[src/rtl/triangle_setup.sv]
`default_nettype none
// ============================================================================
// triangle_setup
// Triangle setup: edge coefficients, 2x area and clipped bbox on one shared
// multiplier. Define TRI_SETUP_STATS_EN to add accept/discard counters.
// Revision: 1.0
// ============================================================================
module triangle_setup #(
  parameter int SCREEN_W = 640,
  parameter int SCREEN_H = 480
) (
  input  logic               i_clk,
  input  logic               i_rst,
  input  logic               i_tri_valid,
  output logic               o_busy,
  input  logic signed [15:0] i_x0, i_y0, i_x1, i_y1, i_x2, i_y2,
  input  logic        [7:0]  i_z0, i_z1, i_z2,
  input  logic        [31:0] i_u0, i_u1, i_u2, i_v0, i_v1, i_v2,
  output logic               o_setup_valid,
  input  logic               i_raster_ready,
  output logic signed [16:0] o_a0, o_a1, o_a2,
  output logic signed [16:0] o_b0, o_b1, o_b2,
  output logic signed [32:0] o_c0, o_c1, o_c2,
  output logic signed [34:0] o_area2,
  output logic        [15:0] o_xmin, o_xmax, o_ymin, o_ymax,
  output logic        [7:0]  o_z0, o_z1, o_z2,
`ifdef TRI_SETUP_STATS_EN
  output logic        [31:0] o_tri_in_cnt,
  output logic        [31:0] o_tri_offscreen_cnt,
`endif
  output logic        [31:0] o_u0, o_u1, o_u2, o_v0, o_v1, o_v2
);

  localparam logic signed [15:0] c_X_LAST = 16'(SCREEN_W - 1);
  localparam logic signed [15:0] c_Y_LAST = 16'(SCREEN_H - 1);

  typedef enum logic [1:0] {
    S_IDLE = 2'd0,
    S_MUL  = 2'd1,
    S_CLIP = 2'd2,
    S_OUT  = 2'd3
  } state_t;

  state_t r_state;
  state_t w_state_nxt;

  logic        [2:0]  r_k;
  logic signed [15:0] r_x0, r_y0, r_x1, r_y1, r_x2, r_y2;

  logic signed [15:0] w_mul_a, w_mul_b;
  logic signed [31:0] w_prod;
  logic signed [32:0] w_prod_ext;
  logic signed [15:0] w_xmin_raw, w_xmax_raw, w_ymin_raw, w_ymax_raw;
  logic               w_offscreen;
  logic               w_accept;

  function automatic logic signed [15:0] min3(input logic signed [15:0] a,
                                              input logic signed [15:0] b,
                                              input logic signed [15:0] c);
    logic signed [15:0] m;
    m = (a < b) ? a : b;
    return (c < m) ? c : m;
  endfunction

  function automatic logic signed [15:0] max3(input logic signed [15:0] a,
                                              input logic signed [15:0] b,
                                              input logic signed [15:0] c);
    logic signed [15:0] m;
    m = (a > b) ? a : b;
    return (c > m) ? c : m;
  endfunction

  assign w_accept = (r_state == S_IDLE) && i_tri_valid && !o_busy;

  // Product order: even k is the positive term of C[k/2], odd k the negative.
  always_comb begin
    w_mul_a = r_x0;
    w_mul_b = r_y1;
    case (r_k)
      3'd0:    begin w_mul_a = r_x0; w_mul_b = r_y1; end
      3'd1:    begin w_mul_a = r_x1; w_mul_b = r_y0; end
      3'd2:    begin w_mul_a = r_x1; w_mul_b = r_y2; end
      3'd3:    begin w_mul_a = r_x2; w_mul_b = r_y1; end
      3'd4:    begin w_mul_a = r_x2; w_mul_b = r_y0; end
      3'd5:    begin w_mul_a = r_x0; w_mul_b = r_y2; end
      default: begin w_mul_a = r_x0; w_mul_b = r_y1; end
    endcase
  end

  assign w_prod     = w_mul_a * w_mul_b;
  assign w_prod_ext = {w_prod[31], w_prod};

  assign w_xmin_raw = min3(r_x0, r_x1, r_x2);
  assign w_xmax_raw = max3(r_x0, r_x1, r_x2);
  assign w_ymin_raw = min3(r_y0, r_y1, r_y2);
  assign w_ymax_raw = max3(r_y0, r_y1, r_y2);

  assign w_offscreen = w_xmax_raw[15] || (w_xmin_raw > c_X_LAST) ||
                       w_ymax_raw[15] || (w_ymin_raw > c_Y_LAST);

  always_ff @(posedge i_clk or posedge i_rst) begin
    if (i_rst) begin
      r_state <= S_IDLE;
    end else begin
      r_state <= w_state_nxt;
    end
  end

  always_comb begin
    w_state_nxt = r_state;
    case (r_state)
      S_IDLE:  if (w_accept) w_state_nxt = S_MUL;
      S_MUL:   if (r_k == 3'd5) w_state_nxt = S_CLIP;
      S_CLIP:  w_state_nxt = w_offscreen ? S_IDLE : S_OUT;
      S_OUT:   if (i_raster_ready) w_state_nxt = S_IDLE;
      default: w_state_nxt = S_IDLE;
    endcase
  end

  always_ff @(posedge i_clk or posedge i_rst) begin
    if (i_rst) begin
      o_busy        <= 1'b0;
      o_setup_valid <= 1'b0;
    end else begin
      o_busy        <= (w_state_nxt != S_IDLE);
      o_setup_valid <= (w_state_nxt == S_OUT);
    end
  end

  always_ff @(posedge i_clk or posedge i_rst) begin
    if (i_rst) begin
      r_k     <= 3'd0;
      r_x0    <= '0; r_y0 <= '0; r_x1 <= '0;
      r_y1    <= '0; r_x2 <= '0; r_y2 <= '0;
      o_a0    <= '0; o_a1 <= '0; o_a2 <= '0;
      o_b0    <= '0; o_b1 <= '0; o_b2 <= '0;
      o_c0    <= '0; o_c1 <= '0; o_c2 <= '0;
      o_area2 <= '0;
      o_xmin  <= '0; o_xmax <= '0; o_ymin <= '0; o_ymax <= '0;
      o_z0    <= '0; o_z1 <= '0; o_z2 <= '0;
      o_u0    <= '0; o_u1 <= '0; o_u2 <= '0;
      o_v0    <= '0; o_v1 <= '0; o_v2 <= '0;
    end else begin
      case (r_state)
        S_IDLE: begin
          if (w_accept) begin
            r_k  <= 3'd0;
            r_x0 <= i_x0; r_y0 <= i_y0; r_x1 <= i_x1;
            r_y1 <= i_y1; r_x2 <= i_x2; r_y2 <= i_y2;
            o_c0 <= '0; o_c1 <= '0; o_c2 <= '0;
            o_z0 <= i_z0; o_z1 <= i_z1; o_z2 <= i_z2;
            o_u0 <= i_u0; o_u1 <= i_u1; o_u2 <= i_u2;
            o_v0 <= i_v0; o_v1 <= i_v1; o_v2 <= i_v2;
          end
        end
        S_MUL: begin
          r_k <= r_k + 3'd1;
          if (r_k == 3'd0) begin
            o_a0 <= {r_y0[15], r_y0} - {r_y1[15], r_y1};
            o_a1 <= {r_y1[15], r_y1} - {r_y2[15], r_y2};
            o_a2 <= {r_y2[15], r_y2} - {r_y0[15], r_y0};
            o_b0 <= {r_x1[15], r_x1} - {r_x0[15], r_x0};
            o_b1 <= {r_x2[15], r_x2} - {r_x1[15], r_x1};
            o_b2 <= {r_x0[15], r_x0} - {r_x2[15], r_x2};
          end
          case (r_k[2:1])
            2'd0:    o_c0 <= r_k[0] ? (o_c0 - w_prod_ext) : (o_c0 + w_prod_ext);
            2'd1:    o_c1 <= r_k[0] ? (o_c1 - w_prod_ext) : (o_c1 + w_prod_ext);
            2'd2:    o_c2 <= r_k[0] ? (o_c2 - w_prod_ext) : (o_c2 + w_prod_ext);
            default: ;
          endcase
        end
        S_CLIP: begin
          r_k     <= 3'd0;
          o_area2 <= {{2{o_c0[32]}}, o_c0} + {{2{o_c1[32]}}, o_c1} +
                     {{2{o_c2[32]}}, o_c2};
          // Off-screen extremes cannot reach the clamped side, so one clamp each.
          o_xmin  <= w_xmin_raw[15] ? 16'd0 : w_xmin_raw;
          o_ymin  <= w_ymin_raw[15] ? 16'd0 : w_ymin_raw;
          o_xmax  <= (w_xmax_raw > c_X_LAST) ? c_X_LAST : w_xmax_raw;
          o_ymax  <= (w_ymax_raw > c_Y_LAST) ? c_Y_LAST : w_ymax_raw;
        end
        default: ;
      endcase
    end
  end

`ifdef TRI_SETUP_STATS_EN
  always_ff @(posedge i_clk or posedge i_rst) begin
    if (i_rst) begin
      o_tri_in_cnt        <= 32'd0;
      o_tri_offscreen_cnt <= 32'd0;
    end else begin
      if (w_accept) o_tri_in_cnt <= o_tri_in_cnt + 32'd1;
      if ((r_state == S_CLIP) && w_offscreen)
        o_tri_offscreen_cnt <= o_tri_offscreen_cnt + 32'd1;
    end
  end
`else
`endif

endmodule
`default_nettype wire
[config.mk]
export PLATFORM = asap7
export DESIGN_NAME = triangle_setup
export DESIGN_NICKNAME = d
export VERILOG_FILES = /design/src/rtl/triangle_setup.sv
export SDC_FILE = /design/constraint.sdc
export NUM_CORES = 2
export LEC_CHECK = 0
export BUFFER_PORTS_ARGS = -buffer_cell BUFx2_ASAP7_75t_R
export CAP_MARGIN = 0
export CORE_MARGIN = 1.2
export CORE_UTILIZATION = 50
export CORNER = WC
export DETAILED_ROUTE_END_ITERATION = 10
export MAX_ROUTING_LAYER = M5
export PLACE_DENSITY = 0.86
export RECOVER_POWER = 50
export SLEW_MARGIN = 25
export SYNTH_ARGS = -nofsm -noshare
export SYNTH_HDL_FRONTEND = slang
export SYNTH_SLANG_ARGS = --single-unit
[constraint.sdc]
# times in ps, capacitances in fF
create_clock -name i_clk -period 3320 [get_ports i_clk]
set_input_delay 498 -clock i_clk [delete_from_list [all_inputs] [get_ports i_clk]]
set_output_delay 498 -clock i_clk [all_outputs]
set_load 1 [all_outputs]
# == After elaboration in Yosys (flattened, before gate mapping) ==
# Cells that the tools add are included.
# classes
n_eq_ne,15
add_sub_neg,15
order_cmp,12
n_reduce_logical,22
multipliers,1
mux,31
# ops
op,count
33-bit two-way mux,7
33-bit case mux with 2 select lines,3
16-bit two-way mux,10
16-bit by 16-bit subtractor with 17-bit output,6
33-bit by 32-bit adder with 33-bit output,3
33-bit by 32-bit subtractor with 33-bit output,3
16-bit greater-than comparator,4
16-bit < comparator,4
16-bit case mux with 2 select lines,2
34-bit by 33-bit adder with 35-bit output,1
33-bit by 33-bit adder with 34-bit output,1
16-bit by 10-bit greater-than comparator with 1-bit output (second input constant),2
16-bit by 11-bit greater-than comparator with 1-bit output (second input constant),2
16-bit by 16-bit multiplier with 32-bit output,1
15-bit two-way mux,2
3-bit case mux with 3 select lines,1
3-bit AND reduction,3
2-bit equality test (second input constant),4
2-bit two-way mux,4
2-bit case mux with 4 select lines,1
2-bit OR reduction,4
3-bit by 2-bit equality test with 1-bit output (second input constant),2
3-bit equality test (second input constant),2
2-bit by 1-bit != test with 1-bit output (second input constant),3
13 further kinds,21
# totals
register_bits,619
out_inout_bits,518
elab_cells,129

# == Logic depth before layout (Yosys ltp) ==
# depth
ltp_word,11
ltp_mapped,47
depth_no_buf,43

# == Least setup slack after synthesis ==
# No wires, ideal clock.
# synth_timing
path_type,flip-flop to flip-flop
start,reg r_k[0]
end,reg o_c2[31]
setup_slack_ps,973.7
arrival_ps,2334.4
required_ps,3308.1
stages_incl_launch_ff,47
setup_time_ps,11.9
n_path_buf,8
path_cell_list,DFFASRHQNx1 -> BUFx12f -> BUFx6f -> BUFx2 -> BUFx2 -> BUFx2 -> BUFx2 -> BUFx2 -> NAND2x1 -> OA211x2 -> OA21x2 -> AO221x1 -> BUFx2 -> AND2x2 -> FAx1 -> INVx1 -> FAx1 -> OR3x1 -> (+11 left out) -> OA31x2 -> OA31x2 -> AO21x1 -> XOR2x2 -> INVx1 -> OA31x2 -> AND3x2 -> AND4x1 -> OR5x1 -> OR4x1 -> AO221x1 -> AO31x2 -> OA211x2 -> OR5x1 -> AND5x1 -> OR3x1 -> AO32x1 -> AO21x2
# synth_via
elab_chain_len,8
# synth_rtl
item,line,text
start: declaration,47,logic [2:0] r_k;
start signal: assignment,157,r_k <= r_k + 3'd1;
3-bit by 2-bit equality test with 1-bit output (tied with other cells),79,case (r_k)
2-bit OR reduction (no source line),-,
16-bit case mux with 2 select lines,79,
16-bit by 16-bit multiplier with 32-bit output,90,assign w_prod = w_mul_a * w_mul_b;
33-bit by 32-bit adder with 33-bit output / 33-bit by 32-bit subtractor with 33-bit output (equally long branches),169,2'd2: o_c2 <= r_k[0] ? (o_c2 - w_prod_ext) : (o_c2 + w_prod_ext);
33-bit two-way mux *,169,
33-bit two-way mux *,166,case (r_k[2:1])
33-bit case mux with 2 select lines *,144,case (r_state)
end signal: assignment,169,
end: declaration,23,"output logic signed [32:0] o_c0, o_c1, o_c2,"
# Every way passes the cells marked *; elsewhere a longest branch is shown, timed or not. The select of a mux whose other input is x is not followed.
# A chain may end at the register's enable or synchronous reset.

# == Final worst setup path ==
# layout_timing
start,reg r_k[0]
end,reg o_c1[25]
# layout_via
elab_chain_len,8
# layout_rtl
item,line,text
3-bit by 2-bit equality test with 1-bit output (tied with other cells),79,
2-bit OR reduction (no source line),-,
16-bit case mux with 2 select lines,79,
16-bit by 16-bit multiplier with 32-bit output,90,
33-bit by 32-bit adder with 33-bit output / 33-bit by 32-bit subtractor with 33-bit output (equally long branches),168,2'd1: o_c1 <= r_k[0] ? (o_c1 - w_prod_ext) : (o_c1 + w_prod_ext);
33-bit two-way mux *,168,
33-bit two-way mux *,166,
33-bit case mux with 2 select lines *,144,
end signal: assignment,168,
end: declaration,23,
# Marks and branches as above.

==> flow_summary_export.csv <==
group,metric,value,unit
detailed_routing,post-route-drc-count,0,
floorplanning,dieArea,1760,um2
clock_tree,cts_sinks,617,
final_layout,syn2layout_area_growth,12.5,%
floorplanning,pin_count,834,
timing,final_hold_viol_count,0,
logic_synthesis,syn-cell-area,782,um2
floorplanning,die_w,41.9,um
clock_tree,ctsHoldBuffers,0,
run_status,violations,"max-slew violations",
critical_path,crit_path_start_kind,"flip-flop",
final_layout,layout.nets,7891,
critical_path,cpMaxStageDelayCell,"FAx1",
clock_tree,cts_setup_buffers,0,
final_layout,final_layout_size_suffix_gt1_frac,0.416,
critical_path,end_kind,"flip-flop",
timing,timing.final.crit_share,0.754,
timing,tns,0,ps
floorplanning,start_util,0.506,
detailed_routing,first_pass_iters,5,
critical_path,cp.arrival,2603,ps
global_route,grt_pass1_vias,53400,
clock_tree,post_cts_resized,0,
logic_synthesis,ys_seq_area_frac,0.299,
clock_tree,clk_pin_slew,26,ps
run_status,outcome,"complete, but fails checks",
final_layout,fill_cells,7307,
global_route,grt_util_all_layers,0.198,
placed_design,hpwl,18.8,mm
timing,max_freq,0.399,GHz
logic_synthesis,synth_area_leaders,"DFFASRHQNx1 (30%), FAx1 (7.9%), OA21x2 (7.5%)",
detailed_routing,wirelength,23.1,mm
logic_synthesis,yosysWarnings,1,
clock_tree,cts-root-buf,"BUFx8",
floorplanning,fp.dieH,41.9,um
logic_synthesis,syn_avg_cell_area,0.129,um2
global_route,overflow,0,
final_layout,n_antenna_cell,0,
final_layout,final_util,0.569,
critical_path,crit_required,3419,ps
global_route,grt_max_degree,102,
clock_tree,clock_path_buffers,3,
logic_synthesis,ys_async_sr_fraction,1.00,
critical_path,path_class,"reg -> reg",
detailed_routing,vias_per_cell,7.95,
logic_synthesis,synthCells,6055,
placed_design,pre_cts_ws,850,ps
clock_tree,clk_latency,151,ps
timing,finalSetupViolCount,0,
logic_synthesis,synth_top_flop_cell,"DFFASRHQNx1",
detailed_routing,vias,60900,
timing,worst_slack,816,ps
timing,rsz0062_at_grt,"no",
placed_design,dp_cells,7571,
clock_tree,h-tree-depth,2,
critical_path,crit_top_cell,"FAx1",
timing,layout_min_cycle_time,2504,ps
clock_tree,cts_tree,"done",
min_path,hp-class,"reg -> reg",
critical_path,max_stage_delay,168,ps
floorplanning,rows,145,
final_layout,fin_cells,7664,
timing,report.final.slew_viol_count,507,
logic_synthesis,synth_seq_cells,617,
final_layout,seqCellArea,234,um2
detailed_routing,initialDrtViolationCount,1769,
critical_path,critPathMaxFanout,83,
detailed_routing,ant_nets,0,
final_layout,multiInputGateArea,472,um2
clock_tree,cts_inserted_buffers,37,
timing,clock_skew,23.8,ps
timing,maxSlewHeadroom,-0.682,
floorplanning,core_area,1550,um2
placed_design,portBuffers,831,
logic_synthesis,synth_top_area_cell,"DFFASRHQNx1",
logic_synthesis,synth_top_cell_area_share,0.299,
detailed_routing,wire_per_inst,3.01,um
placed_design,gp_congestion,0.801,
global_route,grt_pass1_wl,33.1,mm
logic_synthesis,synth_cell_type_count,60,
job,max_cap_viol_count,0,
timing,worstMarginPinSlew,538,ps
==> registers in the layout (all words and copies together) (netlist names), 33 cells and up <==
register  count
o_area2      35
o_c0         33
o_c1         33
o_c2         33
==> cell usage after synthesis (6+ instances only) <==
cell,count
AO22x1,28
AOI22x1,14
OA22x2,17
NOR2x1,94
OAI22x1,24
AND5x1,6
AO211x2,16
BUFx2,374
OA31x2,18
AOI21x1,36
AO221x1,37
AND4x1,27
DFFASRHQNx1,617
OR4x1,26
OA21x2,573
XOR2x2,146
NAND3x1,14
NOR3x1,13
AO31x2,22
XNOR2x2,360
OA211x2,73
OR5x1,13
AOI211x1,13
OR3x1,72
OAI21x1,108
AOI221x1,10
BUFx6f,6
AO21x1,345
BUFx3,9
AND3x1,161
AO32x1,38
NAND2x1,597
INVx1,1049
AND2x2,351
MAJx2,292
FAx1,303
OR2x2,111
==> critical path, delay by kind of cell (launching register included) <==
kind,cells,cell delay [ps]
adder cells (fa/ha/maj),8,864
AND/OR/NAND/NOR,12,598
AO/OA/AOI/OAI,8,335
XOR/XNOR,4,287
buffers and inverters,4,228
flip-flops,1,131
==> through the flow <==
stage          hold slack, ps  instance area, um2
2_1_floorplan            79.1                 809
3_3_place_gp             82.5                 857
3_5_place_dp             83.1                 860
4_1_cts                  82.9                 876
5_1_grt                  86.0                 879
6_report                 83.2                 879
==> cells in the final DEF, fill, tap and decap left out, types with 161 or more instances in the layout <==
cell type / count
AND3x1: 161
XNOR2x2: 360
OA21x2: 573
TIEHIx1: 617
BUFx2: 912
MAJx2: 292
AO21x1: 344
DFFASRHQNx1: 617
FAx1: 303
AND2x2: 351
INVx1: 1049
NAND2x1: 597
==> per-layer routing <==
metal  global-route usage  wire (um)
M2                  0.308       6340
M3                  0.334      12000
M4                 0.0652       3840
M5                 0.0347        924
M6                      -          0
M7                      -          0
==> final timing paths <==
check | slack, ps | start | cells past startpoint | end
min | 83 | o_xmax[10]$_DFFE_PP0P_ | 1 | o_xmax[10]$_DFFE_PP0P_
max reg2reg | 816 | r_k[0]$_DFFE_PP0P_ | 36 | o_c1[25]$_DFFE_PP0P_
min in group asynchronous | 422 | i_rst | 2 | o_u0[12]$_DFFE_PP0P_
max | 816 | r_k[0]$_DFFE_PP0P_ | 36 | o_c1[25]$_DFFE_PP0P_
max in group asynchronous | 2051 | i_rst | 6 | o_area2[16]$_DFFE_PP0P_
min reg2reg | 83 | o_xmax[10]$_DFFE_PP0P_ | 1 | o_xmax[10]$_DFFE_PP0P_
==> kinds of logic (layout without fill, tap and decap cells) <==
group	after synthesis	in the layout	synth area share
fa+ha+maj	595	595	0.128
flops	617	617	0.299
buf+inv	1450	2079	0.0976
other cells	2	619	0.000112
xor+xnor	510	510	0.105
simple gates	1497	1497	0.173
compound gates	1384	1384	0.198
==> cell type report <==
cell class,count,area share
Timing Repair Buffer,958,0.0843
Multi-Input combinational cell,3986,0.536
Clock buffer,52,0.0157
Inverter,1053,0.0525
Sequential cell,617,0.266
Tap cell,363,0.0120
Tie cell,619,0.0308
Clock inverter,16,0.00245
Power is left out: the tool's default activity adds up to more than one toggle a clock period on the data nets, which glitch-free logic cannot reach.
